File: src/rtl/hazard_ctrl_pkg.sv
// Shared encodings for the D-stage hazard controller: Tuse/Tnew codes,
// mult/div instruction kinds, forwarding selects and the E/M shadow record.
package hazard_ctrl_pkg;

  localparam logic [2:0] TUSE_D    = 3'd0;
  localparam logic [2:0] TUSE_E    = 3'd1;
  localparam logic [2:0] TUSE_M    = 3'd2;
  localparam logic [2:0] TUSE_NONE = 3'd5;

  localparam logic [2:0] TNEW_ALU  = 3'd2;
  localparam logic [2:0] TNEW_LOAD = 3'd3;

  localparam logic [1:0] MD_NONE = 2'b00;
  localparam logic [1:0] MD_MULT = 2'b01;
  localparam logic [1:0] MD_DIV  = 2'b10;
  localparam logic [1:0] MD_MOVE = 2'b11;

  localparam logic [1:0] FWD_RF = 2'b00;
  localparam logic [1:0] FWD_E  = 2'b01;
  localparam logic [1:0] FWD_M  = 2'b10;

  // One in-flight writer as seen by the hazard logic.
  typedef struct packed {
    logic [4:0] a3;
    logic [1:0] tnew;
  } shadow_t;

  // Tnew shrinks by one per stage advanced and never goes below zero.
  function automatic logic [1:0] tnew_dec(input logic [2:0] t);
    return (t == 3'd0) ? 2'd0 : 2'(t - 3'd1);
  endfunction

endpackage

File: src/rtl/hazard_ctrl_if.sv
// D-stage request / hazard response bundle between the pipeline datapath
// (master) and the hazard controller (slave).
interface hazard_ctrl_if;

  logic [4:0] D_A1;
  logic [4:0] D_A2;
  logic [4:0] D_A3;
  logic [2:0] D_TUsers;
  logic [2:0] D_TUsert;
  logic [2:0] D_TNew;
  logic [1:0] D_md_kind;

  logic       stall;
  logic [1:0] fwd_rs_D;
  logic [1:0] fwd_rt_D;
  logic [4:0] E_A3;
  logic [1:0] E_TNew;
  logic [4:0] M_A3;
  logic [1:0] M_TNew;
  logic       md_busy;

  modport master (
    output D_A1, D_A2, D_A3, D_TUsers, D_TUsert, D_TNew, D_md_kind,
    input  stall, fwd_rs_D, fwd_rt_D, E_A3, E_TNew, M_A3, M_TNew, md_busy
  );

  modport slave (
    input  D_A1, D_A2, D_A3, D_TUsers, D_TUsert, D_TNew, D_md_kind,
    output stall, fwd_rs_D, fwd_rt_D, E_A3, E_TNew, M_A3, M_TNew, md_busy
  );

endinterface

File: src/rtl/hazard_ctrl_cmp.sv
// Single-operand hazard compare: decides whether one D-stage source must
// stall and where its value should be forwarded from.
module hazard_cmp
  import hazard_ctrl_pkg::*;
(
  input  logic [4:0] a,
  input  logic [2:0] tuse,
  input  logic [4:0] e_a3,
  input  logic [1:0] e_tnew,
  input  logic [4:0] m_a3,
  input  logic [1:0] m_tnew,
  output logic       stall,
  output logic [1:0] fwd
);

  logic e_hit;
  logic m_hit;
  logic e_late;
  logic m_late;

  // $0 is hard-wired, so it never aliases an in-flight writer.
  assign e_hit  = (a != 5'd0) && (a == e_a3);
  assign m_hit  = (a != 5'd0) && (a == m_a3);
  assign e_late = tuse < {1'b0, e_tnew};
  assign m_late = tuse < {1'b0, m_tnew};

  assign stall = (tuse != TUSE_NONE) && ((e_hit && e_late) || (m_hit && m_late));

  // NOTE: default assigned first so every path drives fwd and no latch is inferred.
  always_comb begin
    fwd = FWD_RF;
    if (e_hit) begin
      // The younger writer in E shadows M even while its value is not ready.
      if (e_tnew == 2'd0) fwd = FWD_E;
    end else if (m_hit && (m_tnew == 2'd0)) begin
      fwd = FWD_M;
    end
  end

endmodule

File: src/rtl/hazard_ctrl.sv
// Pipeline hazard controller: E/M writer shadows, per-operand stall and
// forward selection, and mult/div unit occupancy tracking.
module hazard_ctrl
  import hazard_ctrl_pkg::*;
#(
  parameter int unsigned MULT_CYCLES = 5,
  parameter int unsigned DIV_CYCLES  = 10
) (
  input  logic          clk,
  input  logic          reset,
  hazard_ctrl_if.slave  bus
);

  localparam logic [3:0] MULT_LOAD = 4'(MULT_CYCLES);
  localparam logic [3:0] DIV_LOAD  = 4'(DIV_CYCLES);

  shadow_t    e_q;
  shadow_t    m_q;
  shadow_t    e_next;
  logic [3:0] md_cnt;
  logic       stall_s;
  logic       stall_t;
  logic       md_busy;
  logic       md_stall;
  logic       stall;

  hazard_cmp u_cmp_rs (
    .a      (bus.D_A1),
    .tuse   (bus.D_TUsers),
    .e_a3   (e_q.a3),
    .e_tnew (e_q.tnew),
    .m_a3   (m_q.a3),
    .m_tnew (m_q.tnew),
    .stall  (stall_s),
    .fwd    (bus.fwd_rs_D)
  );

  hazard_cmp u_cmp_rt (
    .a      (bus.D_A2),
    .tuse   (bus.D_TUsert),
    .e_a3   (e_q.a3),
    .e_tnew (e_q.tnew),
    .m_a3   (m_q.a3),
    .m_tnew (m_q.tnew),
    .stall  (stall_t),
    .fwd    (bus.fwd_rt_D)
  );

  assign md_busy  = (md_cnt != 4'd0);
  assign md_stall = (bus.D_md_kind != MD_NONE) && md_busy;
  assign stall    = stall_s | stall_t | md_stall;

  // A stalled D instruction stays put, so E receives a bubble instead.
  assign e_next = stall ? '0 : '{a3: bus.D_A3, tnew: tnew_dec(bus.D_TNew)};

  // NOTE: sequential state uses non-blocking assignments so M captures the old E.
  always_ff @(posedge clk or negedge reset) begin
    if (!reset) begin
      e_q <= '0;
      m_q <= '0;
    end else begin
      e_q <= e_next;
      m_q <= '{a3: e_q.a3, tnew: tnew_dec({1'b0, e_q.tnew})};
    end
  end

  // Loading only happens when the mult/div actually leaves D; a mult/div
  // held in D while the unit is busy is already covered by md_stall.
  always_ff @(posedge clk or negedge reset) begin
    if (!reset) begin
      md_cnt <= 4'd0;
    end else if (!stall && (bus.D_md_kind == MD_MULT)) begin
      md_cnt <= MULT_LOAD;
    end else if (!stall && (bus.D_md_kind == MD_DIV)) begin
      md_cnt <= DIV_LOAD;
    end else if (md_cnt != 4'd0) begin
      md_cnt <= md_cnt - 4'd1;
    end
  end

  assign bus.stall   = stall;
  assign bus.E_A3    = e_q.a3;
  assign bus.E_TNew  = e_q.tnew;
  assign bus.M_A3    = m_q.a3;
  assign bus.M_TNew  = m_q.tnew;
  assign bus.md_busy = md_busy;

endmodule

File: src/flat_wrapper.sv
// flat-port wrapper written by rule: the top's interface ports become plain ports
module hazard_ctrl_flat import hazard_ctrl_pkg::*;
#(
  parameter int unsigned MULT_CYCLES = 5,
  parameter int unsigned DIV_CYCLES  = 10
)
  (clk, reset, bus_D_A1, bus_D_A2, bus_D_A3, bus_D_TUsers, bus_D_TUsert, bus_D_TNew, bus_D_md_kind, bus_stall, bus_fwd_rs_D, bus_fwd_rt_D, bus_E_A3, bus_E_TNew, bus_M_A3, bus_M_TNew, bus_md_busy);
  hazard_ctrl_if bus_i ();
  input  logic clk;
  input  logic reset;
  input wire logic [$bits(bus_i.D_A1)-1:0] bus_D_A1;
  input wire logic [$bits(bus_i.D_A2)-1:0] bus_D_A2;
  input wire logic [$bits(bus_i.D_A3)-1:0] bus_D_A3;
  input wire logic [$bits(bus_i.D_TUsers)-1:0] bus_D_TUsers;
  input wire logic [$bits(bus_i.D_TUsert)-1:0] bus_D_TUsert;
  input wire logic [$bits(bus_i.D_TNew)-1:0] bus_D_TNew;
  input wire logic [$bits(bus_i.D_md_kind)-1:0] bus_D_md_kind;
  output wire logic [$bits(bus_i.stall)-1:0] bus_stall;
  output wire logic [$bits(bus_i.fwd_rs_D)-1:0] bus_fwd_rs_D;
  output wire logic [$bits(bus_i.fwd_rt_D)-1:0] bus_fwd_rt_D;
  output wire logic [$bits(bus_i.E_A3)-1:0] bus_E_A3;
  output wire logic [$bits(bus_i.E_TNew)-1:0] bus_E_TNew;
  output wire logic [$bits(bus_i.M_A3)-1:0] bus_M_A3;
  output wire logic [$bits(bus_i.M_TNew)-1:0] bus_M_TNew;
  output wire logic [$bits(bus_i.md_busy)-1:0] bus_md_busy;
  assign bus_i.D_A1 = bus_D_A1;
  assign bus_i.D_A2 = bus_D_A2;
  assign bus_i.D_A3 = bus_D_A3;
  assign bus_i.D_TUsers = bus_D_TUsers;
  assign bus_i.D_TUsert = bus_D_TUsert;
  assign bus_i.D_TNew = bus_D_TNew;
  assign bus_i.D_md_kind = bus_D_md_kind;
  assign bus_stall = bus_i.stall;
  assign bus_fwd_rs_D = bus_i.fwd_rs_D;
  assign bus_fwd_rt_D = bus_i.fwd_rt_D;
  assign bus_E_A3 = bus_i.E_A3;
  assign bus_E_TNew = bus_i.E_TNew;
  assign bus_M_A3 = bus_i.M_A3;
  assign bus_M_TNew = bus_i.M_TNew;
  assign bus_md_busy = bus_i.md_busy;
  hazard_ctrl #(.MULT_CYCLES(MULT_CYCLES), .DIV_CYCLES(DIV_CYCLES)) u_core (.clk(clk), .reset(reset), .bus(bus_i));
endmodule
File: config.mk
export PLATFORM = ihp-sg13g2
export DESIGN_NAME = hazard_ctrl_flat
export DESIGN_NICKNAME = d
export VERILOG_FILES = /design/src/rtl/hazard_ctrl_pkg.sv /design/src/rtl/hazard_ctrl_if.sv /design/src/rtl/hazard_ctrl_cmp.sv /design/src/rtl/hazard_ctrl.sv /design/src/flat_wrapper.sv
export SDC_FILE = /design/constraint.sdc
export NUM_CORES = 1
export LEC_CHECK = 0
export ABC_AREA = 1
export BUFFER_PORTS_ARGS = -buffer_cell sg13g2_buf_2
export CAP_MARGIN = 20
export CELL_PAD_IN_SITES_DETAIL_PLACEMENT = 0
export CELL_PAD_IN_SITES_GLOBAL_PLACEMENT = 1
export CORE_MARGIN = 20
export CORE_UTILIZATION = 37
export DETAILED_ROUTE_END_ITERATION = 12
export GPL_TIMING_DRIVEN = 0
export PLACE_DENSITY = 0.86
export SLEW_MARGIN = 5
export SYNTH_ARGS = -nofsm -noshare
export SYNTH_HDL_FRONTEND = slang
export SYNTH_HIERARCHICAL = 1
export SYNTH_SLANG_ARGS = --single-unit
File: constraint.sdc
create_clock -name clk -period 1.17 [get_ports clk]
set_input_delay 0.0585 -clock clk [delete_from_list [all_inputs] [get_ports clk]]
set_output_delay 0.0585 -clock clk [all_outputs]
set_load 0.02 [all_outputs]
==> flow_summary.toml, run 1 <==
[placed_design]
io_buffer_count = 47
finalWeightedCongestion = 0.5038
hpwl_um = 4084

[sta]
slew_headroom_pct = 91.44
setup_viol_count_final = 9
grt_setup_unrepaired = "yes"
finalWorstSetupSlack_ps = -31.07
min_period_over_period_pct = 102.7
tightest_slew_ps = 214.5
drv_fanout = 0
final.setup.tns_ps = -165.1
hold_viol_final = 0
worst_clock_skew_ps = 2.084
clock.fmax_ghz = 0.8326
slew_viol_final = 0
fin_crit_ps = 1201

[detailed_routing]
avgViaCountPerCell = 5.373
wl_metal4_um = 117
wirelength_um = 4800
firstDrtPassIters = 4
wl_per_cell_um = 23.88
vias = 1080
drt_iter0_drc = 57
dr_wl_metal3_um = 1967
drc_errors = 0
ant_nets = 0
wl_metal2_um = 2715

[critical_path]
crit_end = "u_core/md_cnt[1]"
crit_start = "u_core/bus.M_A3[0]"
r2r_cells = 12
reg2reg_setup_slack_ps = -30
crit_arrival_ps = 1260
critPathLaunchType = "flip-flop"
path_class = "flip-flop to flip-flop"
r2r_end = "u_core/md_cnt[1]"
cp_data_required_time_ps = 1230
worstPathMaxFanout = 3
r2r_start = "u_core/bus.M_A3[0]"
end_kind = "flip-flop"

[clock_network]
clk_pin_slew_ps = 40
hold_buffers = 0
root_buffer = "buf_4"
cts_buffer_depth = 2
htreeDepth = 2
clk_latency_ps = 180
cts_tree = "built"
cts_sinks = 18
cts-buffers-inserted = 5

[finish]
final_cell_mix = "48 x buf_2, 17 x nand2_1, 17 x nor2_1, 17 x xnor2_1, 11 x inv_1"
regArea_sq_um = 899.9
multiInputGateArea_sq_um = 1118
utilization_pct = 53.36
nFillCells = 292
layout_commonest_cell = "buf_2"
fin_nets = 229
areaGrowthSynthToFinish_pct = 31.70
drive_gt1_share_pct = 42.79
num_antenna_cells = 0

[global_route]
grt_max_degree = 9
overflow = 0
grt_pass1_wl_um = 7394
grt.total_usage_pct = 5.333
first_global_vias = 1093
grt_antenna_before_repair = 0

[floorplanning]
ios = 48
die_w_um = 114.2
core_sq_um = 5030
start_util_pct = 40.51
row_count = 18
tap_cells = 0
die_h_um = 114.2
die_area_sq_um = 13040

[synthesis]
synth_nets = 167
syn-cell-area_sq_um = 2038
yosys_warnings = 6
seq_area_frac_synth_pct = 43.28
netlist_instances = 139
synth_cell_type_count = 17
yosys_register_bits = 18
avgSynthCellArea_sq_um = 14.66

[min_path]
hold_class = "input port to flip-flop"

[power_and_ir_drop]
vdd_drop_max_uv = 8877
powerDensity_nw_per_um2 = 785.1
p_leak_nw = 162.0

[run_status]
status = "finished, violations left"
violations = "setup timing"

[flow_run]
maxCapViolations = 0
[cell families (layout without fill, tap and decap cells)]
kind of cell / count (synthesis) / count (layout) / share of synthesized area [%]
buf+inv: 11 / 73 / 2.939
simple gates: 78 / 78 / 33.66
xor+xnor: 22 / 22 / 15.67
flops: 18 / 18 / 43.28
compound gates: 10 / 10 / 4.452
[per-layer routing]
metal	share of wire, %	up-vias	global-route usage, %
Metal1	-	574	-
Metal4	2.4	0	0
Metal5	0	-	0
Metal3	41	28	7.269
Metal2	57	478	15.06
[state kept, by name, summed over array words and instances (netlist names)]
register,count
u_core/bus.E_A3,5
u_core/bus.M_A3,5
u_core/md_cnt,4
u_core/bus.E_TNew,2
u_core/bus.M_TNew,2
[worst min path at each step]
stage / startpoint / endpoint / slack, ps / depth (start not counted)
after floorplan: bus_D_A3[0] / u_core/bus.E_A3[0] / 150 / 1
after global placement: bus_D_A3[3] / u_core/bus.E_A3[3] / 210 / 2
after detailed placement: bus_D_A3[3] / u_core/bus.E_A3[3] / 210 / 2
after CTS: bus_D_A3[3] / u_core/bus.E_A3[3] / 30 / 2
after global routing: bus_D_A3[2] / u_core/bus.E_A3[2] / 20 / 2
final: bus_D_A3[4] / u_core/bus.E_A3[4] / 30 / 2
[cell type report]
cell class	count	area share, %
Sequential cell	18	33.54
Clock buffer	5	2.705
Multi-Input combinational cell	110	41.65
Inverter	11	2.366
Clock inverter	2	0.4057
Timing Repair Buffer	55	19.34
[through the flow]
step | cells | setup WS [ps] | power, W | hold slack (ps) | area (sq um)
after floorplan | 139 | 19.11 | 0.001506 | 148.6 | 2038
final | 201 | -31.07 | 0.002107 | 29.97 | 2684
after global routing | 201 | -143.0 | 0.002216 | 16.43 | 2684
after global placement | 186 | -39.98 | 0.001697 | 213.1 | 2464
after CTS | 199 | -46.31 | 0.002092 | 25.59 | 2644
after detailed placement | 190 | -256.5 | 0.001745 | 214.4 | 2493
[power by group]
part,switching (W),total (W),internal [W]
Sequential,0.0000968,0.00116,0.00106
Combinational,0.000347,0.000662,0.000315
Clock,0.000128,0.000289,0.000162
[cells in the mapped netlist]
| master | n | area (sq um) |
|---|---|---|
| a21oi_1 | 5 | 45.36 |
| dfrbpq_1 | 18 | 881.8 |
| inv_1 | 11 | 59.88 |
| nand2_1 | 18 | 130.6 |
| nand2_2 | 2 | 21.77 |
| nand2b_1 | 6 | 54.43 |
| nand3_1 | 9 | 81.65 |
| nand3b_1 | 1 | 12.70 |
| nor2_1 | 19 | 137.9 |
| nor2_2 | 7 | 76.20 |
| nor2b_1 | 10 | 90.72 |
| nor2b_2 | 3 | 38.10 |
| nor3_2 | 2 | 32.66 |
| o21ai_1 | 5 | 45.36 |
| or2_1 | 1 | 9.072 |
| xnor2_1 | 17 | 246.8 |
| xor2_1 | 5 | 72.58 |
[worst max-delay path: stages (launching register included)]
cell	delay [ps]
dfrbpq_2	210
xnor2_1	120
nand2_1	90
nor2_2	80
nand3_1	100
a21oi_2	90
or2_1	90
inv_2	40
nand2_2	50
buf_8	70
nor2b_2	30
nor2_2	40
nor2b_1	80
[what timing repair did]
action                                 4_1_cts  5_1_grt
endpoints found under the hold margin        0        0
resized for setup                           16        7
setup endpoints to repair                   12       12
setup buffers                                2        2
pin swaps                                    6       10
Note: power is estimated with default switching activity, not from simulation.
==> run 2, diff against run 1 <==
- CORE_UTILIZATION: 37 -> 40
- PLACE_DENSITY: 0.86 -> 0.91
- RECOVER_POWER: unset -> 50
- SLEW_MARGIN: 5 -> unset
- clock period: 1.17 -> 1.5 ns (I/O delays scaled with it)
==> run 2 against run 1 <==
The run now ends clean. Wire length down 3.3%. Register-to-register slack gained 230 ps. Cell count down 2.0%. Core utilization is 0.35 points lower. Setup slack gained 230 ps. Critical path type unchanged.
==> flow_summary.toml, run 2 (synthesized netlist as in run 1, its figures left out) <==
[run_status]
status = "completed"

[finish]
stdcell_count = 197
areaGrowthSynthToFinish_pct = 25.73
layout_commonest_cell = "buf_2"
drive_gt1_share_pct = 29.44
num_antenna_cells = 0
fin_nets = 225
fin_area_sq_um = 2562
regArea_sq_um = 881.8
final_cell_mix = "39 x buf_2, 19 x nor2_1, 18 x nand2_1, 18 x dfrbpq_1, 17 x xnor2_1"
nFillCells = 303
multiInputGateArea_sq_um = 1096
utilization_pct = 53.00

[power_and_ir_drop]
power_switching_w = 0.0004321
p_comb_share_pct = 29.0
internal_power_w = 0.001142
pwr-share-seq_pct = 56.2
pwr-share-clk_pct = 14.8
p_leak_nw = 150.8
vdd_drop_max_uv = 4146
powerDensity_nw_per_um2 = 614.4
swShare_pct = 27.45

[detailed_routing]
vias = 1054
firstDrtPassIters = 4
drc_errors = 0
ant_nets = 0
wirelength_um = 4642
wl_per_cell_um = 23.56
drt_iter0_drc = 83
avgViaCountPerCell = 5.350

[clock_network]
cts_sinks = 18
cts-buffers-inserted = 5
htreeDepth = 2
root_buffer = "buf_4"
clk_pin_slew_ps = 40
clk_latency_ps = 190
cts_setup_buffers = 0
cts_tree = "built"
cts_buffer_depth = 2

[sta]
fin_crit_ps = 1297
final.setup.tns_ps = 0
slew_viol_final = 0
hold_viol_final = 0
slew_headroom_pct = 91.94
clock.fmax_ghz = 0.7712
holdWs_ps = 38.35
worst_clock_skew_ps = 3.076
tightest_slew_ps = 202.2
setup_viol_count_final = 0
grt_setup_unrepaired = "no"
min_period_over_period_pct = 86.45
drv_fanout = 0

[critical_path]
cpLargestDelayFamily = "simple AND/OR/NAND/NOR gates"
end_kind = "flip-flop"
path_class = "flip-flop to flip-flop"
worstPathMaxFanout = 8
cpPeakStageDelay_ps = 220
path_cells = "xnor2_1, nand2_1, nor2_1, nand3_1, a21oi_1, or2_1, inv_1, nand2_2, buf_2, nor2b_2, nor2_1, nor2b_1"
worst_path_most_repeated_cell = "nor2_1"
crit_arrival_ps = 1360
cp_slowest_cell = "dfrbpq_1"
crit_buf_inv = 2
critPathLaunchType = "flip-flop"
cp_data_required_time_ps = 1570

[floorplanning]
row_count = 18
die_w_um = 111.4
tap_cells = 0
core_sq_um = 4834
die_h_um = 111.4
die_area_sq_um = 12400
ios = 48
start_util_pct = 42.15

[global_route]
grt_max_degree = 9
grt.total_usage_pct = 5.435
overflow = 0
first_global_vias = 1082
grt_antenna_before_repair = 0
grt_pass1_wl_um = 7164

[placed_design]
hpwl_um = 4019
finalWeightedCongestion = 0.5172
dpl-instance-area_sq_um = 2493
io_buffer_count = 47
dp.cells = 190

[flow_run]
maxCapViolations = 0

[min_path]
hold_class = "input port to flip-flop"
## run 2: cell types whose count changed in the layout (fill, tap and decap cells not counted), sizes merged
cell  change
buf       -4
## run 2: per-stage QoR
stage                     power [W]  worst slack (ps)
after floorplan            0.001175             349.1
after global placement     0.001322             301.6
after detailed placement   0.001359             79.15
after CTS                  0.001593             59.18
after global routing       0.001662             56.49
final                      0.001574             203.2
## run 2: worst register-to-register path: cells and delay by family, from the launching register on
family | cells | stage delay [ps]
AND/OR/NAND/NOR | 8 | 580
flip-flops | 1 | 220
buffers and inverters | 2 | 180
XOR/XNOR | 1 | 110
AO/OA/AOI/OAI | 1 | 80
## run 2: repair_timing
| action | in CTS | in global routing |
|---|---|---|
| hold buffers | 0 | 0 |
| endpoints found under the setup margin | 0 | 1 |
| resized for setup | 0 | 2 |
## run 2: area by class of cell
cell class | instances | area share [%]
multi-input cells | 110 | 42.78
flip-flops and latches | 18 | 34.42
repair buffers | 51 | 17.21
clock buffers | 5 | 2.833
inverters | 11 | 2.337
clock inverters | 2 | 0.4249
## run 2: per-layer routing
layer   routed length, um  vias to the layer above  share of wire (%)  GRT usage (%)
Metal1                  -                      562                  -              -
Metal2               2711                      449                 58          16.08
Metal3               1718                       43                 37          6.805
Metal4                212                        0                4.6         0.1572
Metal5                  0                        -                  0              0
## run 2: power by group through the flow
stage               clock network [W]  logic [W]  registers [W]
global route                 0.000258   0.000506       0.000898
CTS                          0.000239   0.000467       0.000888
floorplan                           0   0.000259       0.000916
global placement                    0   0.000428       0.000893
finish                       0.000232   0.000456       0.000885
detailed placement                  0   0.000464       0.000895
## run 2: path summary, 6_finish.rpt
kind                       slack (ps)                from            endpoint  depth (start not counted)
setup reg to reg                  200  u_core/bus.E_A3[3]    u_core/md_cnt[1]                         12
setup / recovery                  200  u_core/bus.E_A3[3]    u_core/md_cnt[1]                         12
hold / removal                     40         bus_D_A3[2]  u_core/bus.E_A3[2]                          2
hold reg to reg                   250  u_core/bus.E_A3[3]  u_core/bus.M_A3[3]                          0
min in group asynchronous         130               reset    u_core/md_cnt[1]                          1
max in group asynchronous         860               reset  u_core/bus.E_A3[2]                          3
==> run 3, diff against run 2 <==
--- a/config.mk
+++ b/config.mk
@@ -15,8 +15,7 @@
 export DETAILED_ROUTE_END_ITERATION = 12
 export GPL_TIMING_DRIVEN = 0
-export PLACE_DENSITY = 0.91
+export PLACE_DENSITY = 0.92
 export RECOVER_POWER = 50
 export SYNTH_ARGS = -nofsm -noshare
 export SYNTH_HDL_FRONTEND = slang
-export SYNTH_HIERARCHICAL = 1
 export SYNTH_SLANG_ARGS = --single-unit
==> constraint.sdc (replaced) <==
create_clock -name clk -period 1.5 [get_ports clk]
set_input_delay 0.075 -clock clk [delete_from_list [all_inputs] [get_ports clk]]
set_output_delay 0.075 -clock clk [all_outputs]
set_load 0.005 [all_outputs]
==> run 3 against run 2 <==
Fmax rose by 3.4%. Area after synthesis decreased by 3.3%. Core utilization grew 2.8 points. Non-clock buffer count did not move. Critical endpoint is now bus_stall. Largest power group unchanged. Highest routed layer is now Metal5.
==> flow_summary.toml, run 3 <==
[floorplanning]
start_util_pct = 44.06
tap_cells = 0
core_sq_um = 4473
ios = 48
die_h_um = 110.2
row_count = 17
die_w_um = 110.2
die_area_sq_um = 12140

[synthesis]
synth.most_common_cell = "xnor2_1"
synth_ff_type = "dfrbpq_1"
seq_area_frac_synth_pct = 44.75
yosys_register_bits = 18
synthTopCellsByArea = "dfrbpq_1 45%, xnor2_1 14%, nand2_1 5.2%, nor2b_1 4.6%, nor2_1 4.4%"
synth_top_cell_area_share_pct = 44.75
yosysTopAreaCell = "dfrbpq_1"
yosys_warnings = 1
netlist_instances = 131
avgSynthCellArea_sq_um = 15.04
syn-cell-area_sq_um = 1970
synth_cell_type_count = 21
synth_nets = 159
yosys-top-cells-count = "19 x xnor2_1, 18 x dfrbpq_1, 14 x nand2_1"

[critical_path]
crit_arrival_ps = 1180
worstPathMaxFanout = 8
end_kind = "output pin"
path_cells = "buf_1, o21ai_1, nor2_1, nand3_1, nand3_1, nor2_2, inv_2, buf_2"
worst_path_most_repeated_cell = "nand3_1"
critPathLaunchType = "flip-flop"
cp_slowest_cell = "dfrbpq_1"
cpPeakStageDelay_ps = 180
cp_data_required_time_ps = 1420
path_class = "flip-flop to output pin"

[clock_network]
clk_pin_slew_ps = 40
cts_tree = "built"
cts_sinks = 18
clk_latency_ps = 180
hold_buffers = 0
htreeDepth = 2
cts_setup_buffers = 0
root_buffer = "buf_4"
cts_buffer_depth = 2
cts-buffers-inserted = 5
cts_resized = 0

[sta]
final.setup.tns_ps = 0
slew_viol_final = 0
min_period_over_period_pct = 83.58
slew_headroom_pct = 91.69
hold_viol_final = 0
fin_crit_ps = 1254
tightest_slew_ps = 208.4
setup_viol_count_final = 0
grt_setup_unrepaired = "no"
worst_clock_skew_ps = 3.823
clock.fmax_ghz = 0.7976
finalWorstSetupSlack_ps = 246.3
drv_fanout = 0

[finish]
fin_nets = 217
num_antenna_cells = 0
areaGrowthSynthToFinish_pct = 26.70
final_cell_mix = "40 x buf_2, 19 x xnor2_1, 18 x dfrbpq_1"
nFillCells = 277
layout_commonest_cell = "buf_2"
drive_gt1_share_pct = 29.63
utilization_pct = 55.82

[global_route]
first_global_vias = 1030
grt_antenna_before_repair = 0
grt.total_usage_pct = 5.218
overflow = 0
grt_max_degree = 9
grt_pass1_wl_um = 6926

[placed_design]
io_buffer_count = 47
hpwl_um = 3947
finalWeightedCongestion = 0.5476
post-place-ws_ps = 395.0

[detailed_routing]
drc_errors = 0
wl_per_cell_um = 23.83
firstDrtPassIters = 4
drt_iter0_drc = 33
wl_metal4_um = 65
wirelength_um = 4504
avgViaCountPerCell = 5.323
ant_nets = 0
vias = 1006
dr_wl_metal3_um = 1935
wl_metal2_um = 2499

[power_and_ir_drop]
vdd_drop_max_uv = 8453
p_leak_nw = 133.2
powerDensity_nw_per_um2 = 612.7

[min_path]
hold_class = "input port to flip-flop"

[run_status]
status = "completed"

[flow_run]
maxCapViolations = 0
-- run 3: power breakdown --
| part | switching (W) | internal [W] |
|---|---|---|
| registers | 0.0000804 | 0.000821 |
| clock network | 0.000101 | 0.000126 |
| logic | 0.000199 | 0.000203 |
| total | 0.000380 | 0.00115 |
-- run 3: logic make-up (layout without fill, tap and decap cells) --
group                     Yosys count  count (layout)  share of synthesized area, %
and+or+nand+nor                    62              62                         27.99
DFF                                18              18                         44.75
AOI/OAI and AO/OA                  16              16                         7.728
xor gates and xnor gates           21              21                         15.47
buffers and inverters              14              72                         4.052
-- run 3: cell type report --
type	count	area (sq um)	area share (%)
sequential	18	881.8	35.32
clock buffer	5	72.58	2.907
inverter	14	79.83	3.198
multi-input combinational	99	1009	40.41
clock inverter	2	10.89	0.4360
timing repair buffer	51	442.7	17.73
-- run 3: through the flow --
stage	std cells	total power (W)	instance area (sq um)	hold slack, ps
6_report	189	0.001530	2497	47.25
5_1_grt	189	0.001607	2497	38.59
4_1_cts	189	0.001550	2509	43.05
3_5_place_dp	182	0.001324	2426	229.4
3_3_place_gp	178	0.001292	2397	227.9
2_1_floorplan	131	0.001137	1970	165.1
-- run 3: path summary, 6_finish.rpt --
check / to / cells past startpoint / slack (ps) / startpoint
max: bus_stall / 8 / 250 / u_core.bus.E_TNew[1]
min: u_core.bus.E_A3[4] / 2 / 50 / bus_D_A3[4]
max reg2reg: u_core.bus.E_TNew[0] / 8 / 380 / u_core.bus.E_TNew[1]
min reg2reg: u_core.bus.M_A3[3] / 0 / 260 / u_core.bus.E_A3[3]
max in group asynchronous: u_core.bus.M_A3[1] / 3 / 940 / reset
min in group asynchronous: u_core.md_cnt[3] / 2 / 290 / reset
-- run 3: metal layers --
layer	track usage [%]	vias up	share of wire [%]
Metal3	7.885	23	43
Metal5	0	-	0.089
Metal2	13.75	434	55
Metal4	0	2	1.4
Metal1	-	547	-
-- run 3: critical path: cells and delay by family, from the launching register on --
family,cells,cell delay (ps)
and+or+nand+nor,4,370
buffers and inverters,3,310
AOI/OAI and AO/OA,1,130
DFF,1,180
